==> src/rtl/serial_add_seq.sv <==
// serial_add_seq: bit-serial adder sequencer. Captures two WIDTH-bit operands,
// feeds one bit pair per clock LSB-first through a 1-bit full-adder stage with
// a registered carry, and returns the reassembled sum plus carry-out.
// Optional feature macro: SERIAL_ADD_SUB_EN adds in_sub (A-B mode) and out_ovf.
module serial_add_seq #(
    parameter int unsigned WIDTH = 8
) (
    input  logic             clk,
    input  logic             rst,
    input  logic             in_valid,
    output logic             in_ready,
    input  logic [WIDTH-1:0] in_a,
    input  logic [WIDTH-1:0] in_b,
    input  logic             in_cin,
`ifdef SERIAL_ADD_SUB_EN
    input  logic             in_sub,
    output logic             out_ovf,
`endif
    output logic             out_valid,
    input  logic             out_ready,
    output logic [WIDTH-1:0] out_sum,
    output logic             out_cout,
    output logic             busy,
    output logic             ser_a,
    output logic             ser_b,
    output logic             ser_c
);

    localparam int unsigned   CW   = $clog2(WIDTH);
    localparam logic [CW-1:0] LAST = CW'(WIDTH - 1);

    typedef enum logic [1:0] {
        IDLE = 2'd0,
        RUN  = 2'd1,
        DONE = 2'd2
    } state_t;

    state_t           state_q, state_d;
    logic [WIDTH-1:0] a_q, a_d;
    logic [WIDTH-1:0] b_q, b_d;
    logic [WIDTH-1:0] sum_q, sum_d;
    logic             c_q, c_d;
    logic [CW-1:0]    cnt_q, cnt_d;
`ifdef SERIAL_ADD_SUB_EN
    logic             ovf_q, ovf_d;
`endif

    logic sub_sel;
    logic s_bit;
    logic c_nxt;

    // State and datapath registers, asynchronously cleared
    always_ff @(posedge clk or posedge rst) begin
        if (rst) begin
            state_q <= IDLE;
            a_q     <= '0;
            b_q     <= '0;
            sum_q   <= '0;
            c_q     <= 1'b0;
            cnt_q   <= '0;
`ifdef SERIAL_ADD_SUB_EN
            ovf_q   <= 1'b0;
`endif
        end else begin
            state_q <= state_d;
            a_q     <= a_d;
            b_q     <= b_d;
            sum_q   <= sum_d;
            c_q     <= c_d;
            cnt_q   <= cnt_d;
`ifdef SERIAL_ADD_SUB_EN
            ovf_q   <= ovf_d;
`endif
        end
    end

    // Next state: capture in IDLE, one full-adder step per RUN edge, hand-off in DONE
    always_comb begin
        state_d = state_q;
        a_d     = a_q;
        b_d     = b_q;
        sum_d   = sum_q;
        c_d     = c_q;
        cnt_d   = cnt_q;
`ifdef SERIAL_ADD_SUB_EN
        ovf_d   = ovf_q;
        sub_sel = in_sub;
`else
        sub_sel = 1'b0;
`endif
        s_bit = a_q[0] ^ b_q[0] ^ c_q;
        c_nxt = (a_q[0] & b_q[0]) | (c_q & (a_q[0] | b_q[0]));

        case (state_q)
            IDLE: begin
                if (in_valid) begin
                    a_d     = in_a;
                    // Subtract is A + ~B + 1; the forced carry replaces in_cin
                    b_d     = sub_sel ? ~in_b : in_b;
                    c_d     = sub_sel ? 1'b1 : in_cin;
                    sum_d   = '0;
                    cnt_d   = '0;
`ifdef SERIAL_ADD_SUB_EN
                    ovf_d   = 1'b0;
`endif
                    state_d = RUN;
                end
            end
            RUN: begin
                sum_d = {s_bit, sum_q[WIDTH-1:1]};
                a_d   = a_q >> 1;
                b_d   = b_q >> 1;
                c_d   = c_nxt;
                if (cnt_q == LAST) begin
                    // On the last bit c_q is the carry into the MSB
`ifdef SERIAL_ADD_SUB_EN
                    ovf_d = c_q ^ c_nxt;
`endif
                    state_d = DONE;
                end else begin
                    cnt_d = cnt_q + CW'(1);
                end
            end
            DONE: begin
                if (out_ready) begin
                    state_d = IDLE;
                end
            end
            default: state_d = IDLE;
        endcase
    end

    // Outputs decoded from state; result and serial taps are zero when not meaningful
    always_comb begin
        in_ready  = (state_q == IDLE);
        out_valid = (state_q == DONE);
        busy      = (state_q != IDLE);
        out_sum   = (state_q == DONE) ? sum_q : '0;
        out_cout  = (state_q == DONE) ? c_q : 1'b0;
        ser_a     = (state_q == RUN) ? a_q[0] : 1'b0;
        ser_b     = (state_q == RUN) ? b_q[0] : 1'b0;
        ser_c     = (state_q == RUN) ? c_q : 1'b0;
`ifdef SERIAL_ADD_SUB_EN
        out_ovf   = (state_q == DONE) ? ovf_q : 1'b0;
`endif
    end

endmodule
==> config.mk <==
export PLATFORM = ihp-sg13g2
export DESIGN_NAME = serial_add_seq
export DESIGN_NICKNAME = d
export VERILOG_FILES = /design/src/rtl/serial_add_seq.sv
export SDC_FILE = /design/constraint.sdc
export NUM_CORES = 1
export LEC_CHECK = 0
export BUFFER_PORTS_ARGS = -buffer_cell sg13g2_buf_2
export CAP_MARGIN = 5
export CORE_MARGIN = 30
export CORE_UTILIZATION = 54
export DETAILED_ROUTE_END_ITERATION = 8
export PLACE_DENSITY = 0.77
export SYNTH_ARGS = -nofsm -noshare
export SYNTH_HDL_FRONTEND = slang
export SYNTH_SLANG_ARGS = --single-unit
==> constraint.sdc <==
create_clock -name clk -period 1 [get_ports clk]
set_input_delay 0.05 -clock clk [delete_from_list [all_inputs] [get_ports clk]]
set_output_delay 0.05 -clock clk [all_outputs]
set_load 0.005 [all_outputs]
==> flow_results.org, run 1 <==
** Synthesis
- Mean instance size in the synthesized netlist :: 20.3 um2
- Syn nets :: 160
- Summing every instance area after synthesis gives 0.00282 mm2.
- After synthesis, the netlist uses 25 different library cells.
- Share of the yosys chip area belonging to registers :: 52.1%
- For this run, the number of Yosys warnings is 1.
- Post-synthesis cell count :: 139
- Flip-flop and latch count after synthesis :: 30

** Job
- The tool flagged a number of max-cap violations equal to 0.

** Worst setup path
- Data arrival, critical path :: 1.05 ns
- Crit-path max FO :: 4
- Type of the worst setup path :: reg2reg
- For the worst setup path, the data required time is 1.11 ns.
- Type of element launching the critical path :: flip-flop
- The worst setup path is captured at a flip-flop.

** Global route
- Pin count of the biggest net entering global routing :: 9
- Grt total ovfl :: 0
- Antenna violations before repair :: 0
- The number of global-route vias before repair is 1235.
- The first global-routing pass estimated 8300 um of wire.
- Total global routing track utilization :: 4.47%

** Status
- The flow ran to the end, and the final reports show no timing, DRC or antenna violations.

** Detailed routing
- Vias per Instance :: 5.88
- DRC errors left :: 0
- The routed layout has 1165 vias.
- Dividing the detail-routed wire length by the instance count gives 28.3 um.
- WL Metal4 :: 72 um
- Detailed routing placed a total of 2360 um of wire on Metal3.
- For this run, the detailed router's first-pass iteration total came to 4.
- Once detail routing completed, the nets flagged for antenna violations numbered 0.
- Metal2 routed wirelength after detailed routing :: 3170 um
- The routed design has 5600 um of wire.
- The first routing iteration left 41 violations.

** STA
- Period Utilization, post-route :: 93.5%
- RSZ-0062 raised after global routing :: no
- In the final timing run, aggregate negative setup slack is 0 ns.
- For the final database, setup skew stands at 0.00657 ns.
- Worst-Margin Slew :: 0.230 ns
- The count of final max-slew check failures is 0.
- The smallest clock period supported by the final layout is computed as 0.935 ns.
- The total count of hold-check failures in the final report came to 0.
- Setup violations remaining at the end of the flow were counted as 0.
- Number of max-fanout violations in the final report :: 0
- The worst pin sits at a relative slew slack of 90.8%.
- For this run, the top clock speed supported by timing is 1070 MHz.
- Setup slack closes at 0.0652 ns.

** Placed design
- Prior to clock tree synthesis, the placed netlist has a worst setup slack of 0.0386 ns.
- Final weighted congestion in routability-driven placement :: 0.502
- In this run the tool buffered the top-level ports with 35 buffer cells.
- HPWL Detailed :: 4300 um

** Hold path
- Hold Path Class :: in2reg

** Clock tree
- H-Tree Level Count :: 3
- Counting along the longest clock path gives a buffer depth of 2.
- Clock latency reported for the late side of the worst-skew pair :: 0.22 ns
- The number of clock buffers added by TritonCTS is 9.
- The clock drives 30 sinks.
- TritonCTS clock tree :: done
- Clock transition at the register clock pins on the worst setup and hold paths after CTS :: 0.04 ns
- Root buffer cell :: buf_4

** Floorplan
- Number of tap cells inserted :: 0
- For this configuration, the core starts out at a cell density of 54.6%.
- The floorplan has 19 rows.
- The die covers 0.0175 mm2.
- Top-level I/O count :: 36
- The die is 132 um tall.
- The core region is 0.00517 mm2.
- Die span in x :: 132 um

** Finish
- Number of nets in the layout :: 219
- Area growth from synthesis to final layout :: 18.3%
- Cells with a size suffix above 1 make up 28.8% of the layout.
- Final core occ :: 64.5%
- The filler cells instantiated in the layout total 257.
- Number of antenna repair diodes :: 0

** Power
- P per Cell Area :: 1530 mW/mm2
- IR analysis of the VDD net gives a maximum drop of 0.0131 V.
- Pleak :: 137 nW
==> registers in the layout, summed over array words and instances (netlist names) <==
name / flops
a_q: 8
b_q: 8
sum_q: 8
cnt_q: 3
state_q: 2
c_q: 1
==> worst max-delay path: stages (launching register included) <==
cell and delay, ns:
dfrbpq_2 0.19, buf_1 0.09, inv_2 0.04, o21ai_1 0.08, buf_1 0.13, buf_1 0.12
mux2_1 0.17
==> power by group <==
group	internal (mW)	switching [mW]	total, mW
clock	0.334	0.289	0.623
sequential	2.40	0.274	2.68
combinational	1.08	0.709	1.79
==> layout by cell type (no fill, tap or decap), drive strengths merged, types with 3 or more instances in the layout <==
cell type,count
and2,19
nand4,3
inv,8
o21ai,8
nand2,5
nor2b,5
mux2,28
buf,64
a21o,9
a21oi,5
dfrbpq,30
==> repair_timing <==
item	4_1_cts	5_1_grt
endpoints found under the setup margin	8	19
resized for setup	2	4
setup buffers	0	4
hold endpoints to repair	1	0
pin swaps	0	1
hold buffers	1	0
==> cell usage after synthesis (all sizes together) <==
cell	number	area share (%)
dfrbpq	30	52
mux2	28	18
and2	19	6.1
a21o	9	4.1
buf	8	5.3
o21ai	8	2.6
inv	6	1.2
a21oi	5	1.6
nand2	5	1.3
nor2b	5	1.7
nand4	3	1.2
a22oi	2	0.77
nand2b	2	0.84
nand3	2	0.64
nor2	2	0.51
nor3	1	0.32
nor4	1	0.39
or2	1	0.32
xnor2	1	0.51
xor2	1	0.51
==> per-layer routing <==
layer | part of all wire, % | vias to the layer above | global-route usage [%]
Metal4 | 1.3 | 0 | 0
Metal1 | - | 617 | -
Metal5 | 0 | - | 0
Metal2 | 57 | 524 | 11.3
Metal3 | 42 | 24 | 7.06
==> cell type report <==
class	instances	area, um2	area share, %
clock buffers	9	131	3.92
clock inverters	2	10.9	0.326
repair buffers	56	517	15.5
flip-flops and latches	30	1470	44.2
multi-input cells	95	1170	35.1
inverters	6	34.5	1.03
==> kinds of logic after synthesis <==
family / Yosys count / share of synthesized area [%]
AOI/OAI and AO/OA: 24 / 9.00
xor gates and xnor gates: 2 / 1.03
buffers and inverters: 14 / 6.56
DFF: 30 / 52.1
muxes: 28 / 18.0
and+or+nand+nor: 41 / 13.3
==> final timing paths <==
check / cells after the start / from / end / slack, ns
setup / recovery: 6 / state_q[1]$_DFFE_PP0P_ / a_q[6]$_DFFE_PP0P_ / 0.07
setup reg to reg: 6 / state_q[1]$_DFFE_PP0P_ / a_q[6]$_DFFE_PP0P_ / 0.07
min in group asynchronous: 2 / rst / b_q[5]$_DFFE_PP0P_ / 0.19
max in group asynchronous: 3 / rst / sum_q[2]$_DFFE_PP0P_ / 0.51
hold reg to reg: 2 / a_q[7]$_DFFE_PP0P_ / a_q[7]$_DFFE_PP0P_ / 0.32
hold / removal: 3 / in_a[7] / a_q[7]$_DFFE_PP0P_ / 0.04
==> per-stage QoR <==
stage	cell area (um2)	total power, mW	hold WS (ns)	instances
after detailed placement	3130	4.43	0.218	182
after CTS	3290	5.08	0.0389	194
after floorplan	2820	4.09	0.131	139
after global routing	3340	5.34	0.0400	198
after global placement	3130	4.32	0.206	182
final	3340	5.09	0.0429	198
Power figures use the tool's default switching activity.
==> run 2, diff against run 1 <==
Settings changed: BUFFER_PORTS_ARGS -buffer_cell sg13g2_buf_2 to not set, CORE_UTILIZATION 54 to 45, DONT_BUFFER_PORTS set to 1, PLACE_DENSITY 0.77 to 0.59.
==> run 2 against run 1 <==
  * Combinational power fell by 4%
  * Power fell by 2.0%
  * Largest cell class unchanged
  * Clock skew fell by 0.0034 ns
  * Worst hold slack got worse by 0.017 ns
  * Register-to-register slack improved by 0.04 ns
  * Critical endpoint is now out_cout
==> flow_results.org, run 2 (synthesized netlist as in run 1, its figures left out) <==
** Power
- P per Cell Area :: 1610 mW/mm2 (was 1530 mW/mm2)
- Highest ir drop seen on vdd :: 0.00898 V (was 0.0131 V)
- Pleak :: 194 nW (was 137 nW)

** Floorplan
- The horizontal die dimension was 139 um (was 132 um).
- The area of the placeable core was 0.00595 mm2 (was 0.00517 mm2).
- Number of tap cells inserted :: 0 (unchanged)
- Vertical die dimension :: 139 um (was 132 um)
- Die area :: 0.0194 mm2 (was 0.0175 mm2)
- Top-level I/O count :: 36 (unchanged)
- Initial core utilization :: 47.4% (was 54.6%)
- The count of standard-cell rows came to 20 (was 19).

** STA
- TNS Setup :: 0 ns (unchanged)
- Fin crit period :: 0.905 ns (was 0.935 ns)
- RSZ-0062 raised after global routing :: no (unchanged)
- Slew Limit Fails :: 0 (unchanged)
- Worst hold margin :: 0.0256 ns (was 0.0429 ns)
- Worst-Margin Slew :: 0.180 ns (was 0.230 ns)
- The total of endpoints with negative setup slack in the final report came to 0 (unchanged).
- Max frequency :: 1110 MHz (was 1070 MHz)
- Fin. Hold Viols :: 0 (unchanged)
- The worst clock skew is 0.00320 ns (was 0.00657 ns).
- The relative slew slack came to 92.8% (was 90.8%).
- Number of max-fanout violations in the final report :: 0 (unchanged)
- Period Utilization, post-route :: 90.5% (was 93.5%)

** Job
- The max-capacitance violation count came to 0 (unchanged).

** Worst setup path
- Slowest stage delay, CP :: 0.18 ns (was 0.19 ns)
- The length in cells of the worst reg-to-reg path was 5 (was 6).
- Crit-path max FO :: 7 (was 4)
- Endpoint kind of the worst setup timing path :: primary output (was flip-flop)
- Worst-path cell chain :: buf_1, nor2b_2, buf_2, and2_1 (was buf_1, inv_2, o21ai_1, buf_1, buf_1, mux2_1)
- The arrival time at the worst endpoint is 0.85 ns (was 1.05 ns).
- Type of the worst setup path :: reg2out (was reg2reg)
- The required time at the endpoint of the critical path came to 0.95 ns (was 1.11 ns).
- Type of element launching the critical path :: flip-flop (unchanged)
- CP max stage cell :: dfrbpq_1 (was dfrbpq_2)

** Finish
- Number of antenna repair diodes :: 0 (unchanged)
- Commonest non-fill, non-tap cell in the layout :: dfrbpq_1 (was buf_2)
- Share of final-layout standard cells stronger than drive strength 1 :: 15.8% (was 28.8%)
- The area added between synthesis and finish is 9.97% (was 18.3%).
- Filler-free cell count of the finished design :: 165 (was 198)
- Most frequent cells in the layout :: 29 x dfrbpq_1, 28 x mux2_1, 19 x and2_1 (was 39 x buf_2, 28 x mux2_1, 28 x dfrbpq_1, 19 x and2_1, 13 x buf_1)
- Largest registers: a_q x8, b_q x8, sum_q x8 (unchanged).
- The final net count is 186 (was 219).

** Global route
- Grt total ovfl :: 0 (unchanged)
- Pin count of the biggest net entering global routing :: 9 (unchanged)
- The overall routing resource usage is 3.76% (was 4.47%).
- The number of antenna violations at the first check in global routing came to 0 (unchanged).
- The number of global-route vias before repair is 1120 (was 1235).
- First-pass GRT wire length :: 7750 um (was 8300 um)

** Placed design
- HPWL Detailed :: 3980 um (was 4300 um)
- The final weighted congestion of routability-driven global placement was 0.504 (was 0.502).
- The number of buffer cells added on primary ports was 0 (was 35).
- Total instance count after detailed placement :: 148 (was 182)

** Detailed routing
- The wire length on Metal3 was 2370 um (was 2360 um).
- First drt pass iteration count :: 3 (was 4)
- Remaining number of nets flagged by the antenna check after routing :: 0 (unchanged)
- Sum of routed wire length over all layers :: 5140 um (was 5600 um)
- Metal2 routed wirelength after detailed routing :: 2740 um (was 3170 um)
- The routed via count came to 1015 (was 1165).
- Iteration-0 DRC count of the detailed router :: 35 (was 41)
- WL Metal4 :: 24 um (was 72 um)
- Routed WL per cell :: 31.2 um (was 28.3 um)
- The remaining design rule violation count is 0 (unchanged).
- Vias per Instance :: 6.15 (was 5.88)

** Clock tree
- Clock latency reported for the late side of the worst-skew pair :: 0.22 ns (about the same)
- Inserted Clock Buffers :: 9 (unchanged)
- The clock transition at the registers of the reported paths was 0.04 ns (about the same).
- The number of buffers between clock root and the deepest sink came to 2 (unchanged).
- H-Tree Level Count :: 3 (unchanged)
- The root cell of the clock tree is buf_4 (unchanged).
- The clock sink count was 30 (unchanged).
- The clock tree from TritonCTS was done (unchanged).

** Hold path
- Hold Path Class :: in2reg (unchanged)
- Hold depth :: 2 (was 3)

** Status
- Run status :: finished, final reports clean (unchanged)
[run 2: cell types whose count changed in the layout (fill, tap and decap cells not counted), moves of 2 or more]
cell           previous run  this run
buf_1                    13         9
buf_4                    11         9
buf_2                    39         6
dlygate4sd3_1             1         4
buf_8                     1         4
[run 2: where the power goes]
part,total (mW),internal [mW],switching (mW)
Combinational,1.72,1.06,0.665
Clock,0.612,0.334,0.278
Sequential,2.66,2.40,0.257
Total,4.99,3.79,1.20
[run 2: path summary, 6_finish.rpt]
| check | startpoint | to | slack (ns) |
|---|---|---|---|
| worst max-delay path | state_q[0]$_DFFE_PP0P_ | out_cout | 0.1 |
| worst min-delay path | in_a[7] | a_q[7]$_DFFE_PP0P_ | 0.03 |
| worst max register to register | state_q[1]$_DFFE_PP0P_ | sum_q[0]$_DFFE_PP0P_ | 0.11 |
| worst min register to register | sum_q[7]$_DFFE_PP0P_ | sum_q[7]$_DFFE_PP0P_ | 0.32 |
| max in group asynchronous | rst | b_q[7]$_DFFE_PP0P_ | 0.65 |
| min in group asynchronous | rst | b_q[0]$_DFFE_PP0P_ | 0.11 |
[run 2: per-stage QoR]
stage	power (mW)	setup slack (ns)	area (um2)	util, %
after floorplan	4.09	0.195	2820	-
after global placement	4.34	0.104	2870	48.2
after detailed placement	4.37	0.0922	2870	48.2
after CTS	5.03	0.0299	3080	51.8
after global routing	5.27	0.0108	3100	52.1
final	4.99	0.0954	3100	52.1
[run 2: routing by layer]
metal	part of all wire (%)	track usage (%)	vias to the layer above
Metal3	46	6.29	11
Metal4	0.47	0	0
Metal5	0	0	-
Metal1	-	-	553
Metal2	53	9.06	451
[run 2: timing repair]
action                     CTS  global route
setup buffers                0             2
hold endpoints to repair     3             0
setup endpoints to repair    8             9
gates cloned                 0             0
pin swaps                    0             0
hold buffers                 4             0
resized for setup            3             3
[run 2: cell type report]
cell class | instances | area (um2)
multi-input combinational | 95 | 1170
clock inverter | 2 | 10.9
inverter | 6 | 36.3
fill | 348 | 2850
clock buffer | 9 | 131
timing repair buffer | 23 | 279
sequential | 30 | 1470
[run 2: worst max-delay path: cells and delay by family, from the launching register on]
family | cells | cell delay [ns]
buffers and inverters | 2 | 0.24
DFF | 1 | 0.18
and+or+nand+nor | 2 | 0.21
==> run 3, diff against run 2 <==
Settings changed: ABC_AREA set to 1, CTS_BUF_LIST set to sg13g2_buf_4 sg13g2_buf_8.
==> run 3 against run 2 <==
  * First-iteration DRC count grew 63%
  * Area after synthesis grew 1.5%
  * Clock power grew 1%
  * Critical path type unchanged
  * Sequential share of layout area shrank 2.4 points
  * Power shrank 5.8%
  * Via count grew 21%
  * Flip-flop and latch count is the same
  * Setup slack is essentially flat
  * Count of clock-buffer cells in the layout is the same
  * Combinational power shrank 11%
==> flow_results.org, run 3 <==
** Status
- Run status: finished, final reports clean (unchanged).

** Worst setup path
- Slowest stage delay, CP :: 0.21 ns (was 0.18 ns)
- The critical path endpoint category is a primary output (unchanged).
- The length in cells of the worst reg-to-reg path came to 7 (was 5).
- Startpoint of the worst register-to-register path :: state_q[0]$_DFFE_PP0P_ (was state_q[1]$_DFFE_PP0P_)
- The arrival time at the worst endpoint is 0.85 ns (about the same).
- Dominant delay contributor by cell family on the critical path :: buffers and inverters (unchanged)
- The required time at the endpoint of the critical path is 0.95 ns (about the same).
- Type of the worst setup path :: reg2out (unchanged)
- Crit-path max FO :: 7 (unchanged)
- CP max stage cell :: dfrbpq_2 (was dfrbpq_1)
- R2r endpoint :: a_q[4]$_DFFE_PP0P_ (was sum_q[0]$_DFFE_PP0P_)
- Worst-path cell chain :: inv_4, nor2_2, buf_4, inv_4, buf_2, nor2_2 (was buf_1, nor2b_2, buf_2, and2_1)
- Total buffers and inverters traversed by the critical path :: 4 (was 2)
- Type of element launching the critical path :: flip-flop (unchanged)
- The setup slack of the most critical reg-to-reg path came to 0.1 ns (was 0.11 ns).

** Hold path
- The worst hold path endpoint was a_q[6]$_DFFE_PP0P_ (was a_q[7]$_DFFE_PP0P_).
- Hold depth :: 2 (unchanged)
- Min-Delay Startpoint :: in_a[6] (was in_a[7])
- Hold Path Class :: in2reg (unchanged)

** Placed design
- The number of buffer cells added on primary ports is 0 (unchanged).
- The placed cell area came to 0.00284 mm2 (was 0.00287 mm2).
- The placed wire-length estimate came to 4250 um (was 3980 um).
- The cell total after placement was 194 (was 148).
- The final weighted congestion of routability-driven global placement was 0.506 (was 0.504).

** Synthesis
- Top FF cell, synth :: dfrbpq_1 (unchanged)
- The average cell area after synthesis came to 16.0 um2 (was 20.3 um2).
- Netlist area before placement :: 0.00286 mm2 (was 0.00282 mm2)
- The net count after synthesis was 200 (was 160).
- The proportion of synthesized chip area in sequential cells is 51.3% (was 52.1%).
- Flip-flop and latch count after synthesis :: 30 (unchanged)
- Yosys warns :: 1 (unchanged)
- Cell type contributing the most total cell area after synthesis :: dfrbpq_1 (unchanged)
- Synth top area cells: dfrbpq_1 51%, o21ai_1 8.6%, nand2_1 5.8% (was dfrbpq_1 52%, mux2_1 18%, and2_1 6.1%).
- Leading cell types by count after synthesis: 30 x dfrbpq_1, 27 x o21ai_1, 23 x nand2_1, 17 x inv_1, 15 x nor2_1 (was 30 x dfrbpq_1, 28 x mux2_1, 19 x and2_1, 9 x a21o_1, 8 x o21ai_1).
- The most common cell in the synthesized netlist was dfrbpq_1 (unchanged).
- The post-synthesis instance total was 179 (was 139).
- The proportion of netlist area held by the largest area contributor was 51.3% (was 52.1%).
- Distinct cell type count after synthesis :: 18 (was 25)

** Clock tree
- Number of post-CTS setup repair buffers :: 0 (unchanged)
- The clock sink count came to 30 (unchanged).
- Root buffer cell :: buf_4 (unchanged)
- TritonCTS clock tree :: done (unchanged)
- The number of buffers between clock root and the deepest sink was 2 (unchanged).
- Clock latency reported for the late side of the worst-skew pair :: 0.22 ns (about the same)
- The clock transition at the registers of the reported paths came to 0.04 ns (about the same).
- Inserted Clock Buffers :: 9 (unchanged)
- H-Tree Level Count :: 3 (unchanged)

** Power
- Net switching fraction of the power :: 29.8% (was 24.0%)
- The reported leakage power was 207 nW (was 194 nW).
- The total power of the final layout was 4.70 mW (was 4.99 mW).
- The proportion of power drawn by flip-flops and latches was 54.1% (was 53.2%).
- The power per unit of standard cell area is 1440 mW/mm2 (was 1610 mW/mm2).
- The worst voltage drop across the vdd grid is 0.00959 V (was 0.00898 V).
- Share of power burned in the clock network :: 13.2% (was 12.3%)
- P_sw :: 1.40 mW (was 1.20 mW)
- The internal power summed over all cells was 3.30 mW (was 3.79 mW).
- The proportion of power drawn by combinational gates is 32.6% (was 34.5%).

** Global route
- Total global routing track utilization :: 3.99% (was 3.76%)
- First-pass GRT wire length :: 8500 um (was 7750 um)
- The remaining global-route overflow was 0 (unchanged).
- Number of global-route vias before repair :: 1334 (was 1120)
- Antenna violations before repair :: 0 (unchanged)
- The largest net degree at the start of global routing came to 9 (unchanged).

** STA
- The fmax came to 1110 MHz (about the same).
- The final clock period utilization by the worst path came to 90.5% (about the same).
- Max-slew headroom at the worst pin :: 88.5% (was 92.8%)
- The worst clock skew came to 0.00434 ns (was 0.00320 ns).
- Fin. Hold Viols :: 0 (unchanged)
- RSZ-0062 raised after global routing: yes (was no).
- The total of endpoints with negative setup slack in the final report came to 0 (unchanged).
- Number of max-fanout violations in the final report :: 0 (unchanged)
- The count of final max-slew check failures came to 0 (unchanged).
- The transition time at the pin with the least slew margin was 0.288 ns (was 0.180 ns).
- TNS Setup :: 0 ns (unchanged)
- Fin crit period :: 0.905 ns (about the same)

** Detailed routing
- The remaining design rule violation count came to 0 (unchanged).
- Remaining number of nets flagged by the antenna check after routing :: 0 (unchanged)
- The routed via count was 1233 (was 1015).
- Routed WL per cell :: 24.2 um (was 31.2 um)
- First drt pass iteration count :: 4 (was 3)
- The final routed wirelength across all metal layers came to 5360 um (was 5140 um).
- Vias per Instance :: 5.58 (was 6.15)
- Iteration-0 DRC count of the detailed router :: 57 (was 35)

** Floorplan
- Row count :: 21 (was 20)
- The number of top-level design ports was 36 (unchanged).
- The total number of tap cells is 0 (unchanged).
- The starting density of the core is 45.5% (was 47.4%).
- Die span in x :: 140 um (was 139 um)
- The y dimension of the die came to 140 um (was 139 um).
- Placeable core area :: 0.00629 mm2 (was 0.00595 mm2)
- The full die area came to 0.0195 mm2 (was 0.0194 mm2).

** Finish
- Largest registers :: a_q x8, b_q x8, sum_q x8 (unchanged)
- Share of final-layout standard cells stronger than drive strength 1 :: 19.5% (was 15.8%)
- Area growth from synthesis to final layout :: 14.3% (was 9.97%)
- Most frequent cells in the layout :: 29 x dfrbpq_1, 27 x o21ai_1, 23 x nand2_1, 19 x inv_1, 17 x nor2_2 (was 29 x dfrbpq_1, 28 x mux2_1, 19 x and2_1)
- The antenna diode count was 0 (unchanged).
- Final Instance Area :: 0.00327 mm2 (was 0.00310 mm2)
- The most common library cell in the layout ignoring fill and taps is dfrbpq_1 (unchanged).
- Filler-free cell count of the finished design :: 221 (was 165)
- Number of nets in the layout :: 242 (was 186)

** Job
- Number of maximum-capacitance constraint violations :: 0 (unchanged)
-- run 3: changes by cell type after synthesis, sizes merged, moves of 12 or more --
| cell | previous run | this run |
|---|---|---|
| nand2 | 5 | 25 |
| inv | 6 | 20 |
| and2 | 19 | 0 |
| mux2 | 28 | 0 |
| nor2 | 2 | 29 |
| nand2b | 2 | 14 |
| o21ai | 8 | 27 |
-- run 3: stage by stage --
stage / hold slack (ns) / util (%) / setup WS, ns
floorplan: 0.131 / - / 0.224
global placement: 0.137 / 45.2 / 0.131
detailed placement: 0.137 / 45.2 / 0.0759
CTS: 0.00517 / 51.7 / 0.0111
global route: 0.0118 / 52.0 / -0.0239
finish: 0.00439 / 52.0 / 0.0951
-- run 3: worst max-delay path by stage --
stage	start	to	slack (ns)	cells after the start
floorplan	rst	a_q[0]$_DFFE_PP0P_	0.22	1
global placement	state_q[0]$_DFFE_PP0P_	a_q[4]$_DFFE_PP0P_	0.13	7
detailed placement	state_q[0]$_DFFE_PP0P_	a_q[4]$_DFFE_PP0P_	0.08	7
CTS	state_q[1]$_DFFE_PP0P_	out_sum[5]	0.01	5
global route	state_q[1]$_DFFE_PP0P_	out_sum[6]	-0.02	5
finish	state_q[0]$_DFFE_PP0P_	ser_c	0.1	6
-- run 3: cells by family (layout without fill, tap and decap cells) --
logic type	count (synthesis)	count (layout)	synth area share, %
AOI/OAI and AO/OA	42	42	13.5
buffers and inverters	28	70	11.5
and+or+nand+nor	79	79	23.6
DFF	30	30	51.3
-- run 3: layer usage --
layer	track usage, %	wire (um)
Metal2	9.96	2900
Metal4	0	61
Metal3	6.40	2400
Metal5	0	0
-- run 3: cell type report --
class,instances,area (um2)
repair buffers,39,452
multi-input cells,121,1070
clock inverters,2,10.9
clock buffers,9,131
fillers,361,3020
flip-flops and latches,30,1470
inverters,20,132
-- run 3: repair_timing --
item,in CTS,in global routing
gates resized for setup,2,6
hold buffers,16,0
pin swaps,0,0
endpoints found under the hold margin,16,0
setup endpoints to repair,3,11
-- run 3: power by group through the flow --
stage	clock network (mW)	logic [mW]	registers, mW
after floorplan	0	1.39	2.51
after global placement	0	1.39	2.54
after detailed placement	0	1.46	2.56
after CTS	0.634	1.52	2.55
after global routing	0.683	1.74	2.58
final	0.621	1.53	2.54
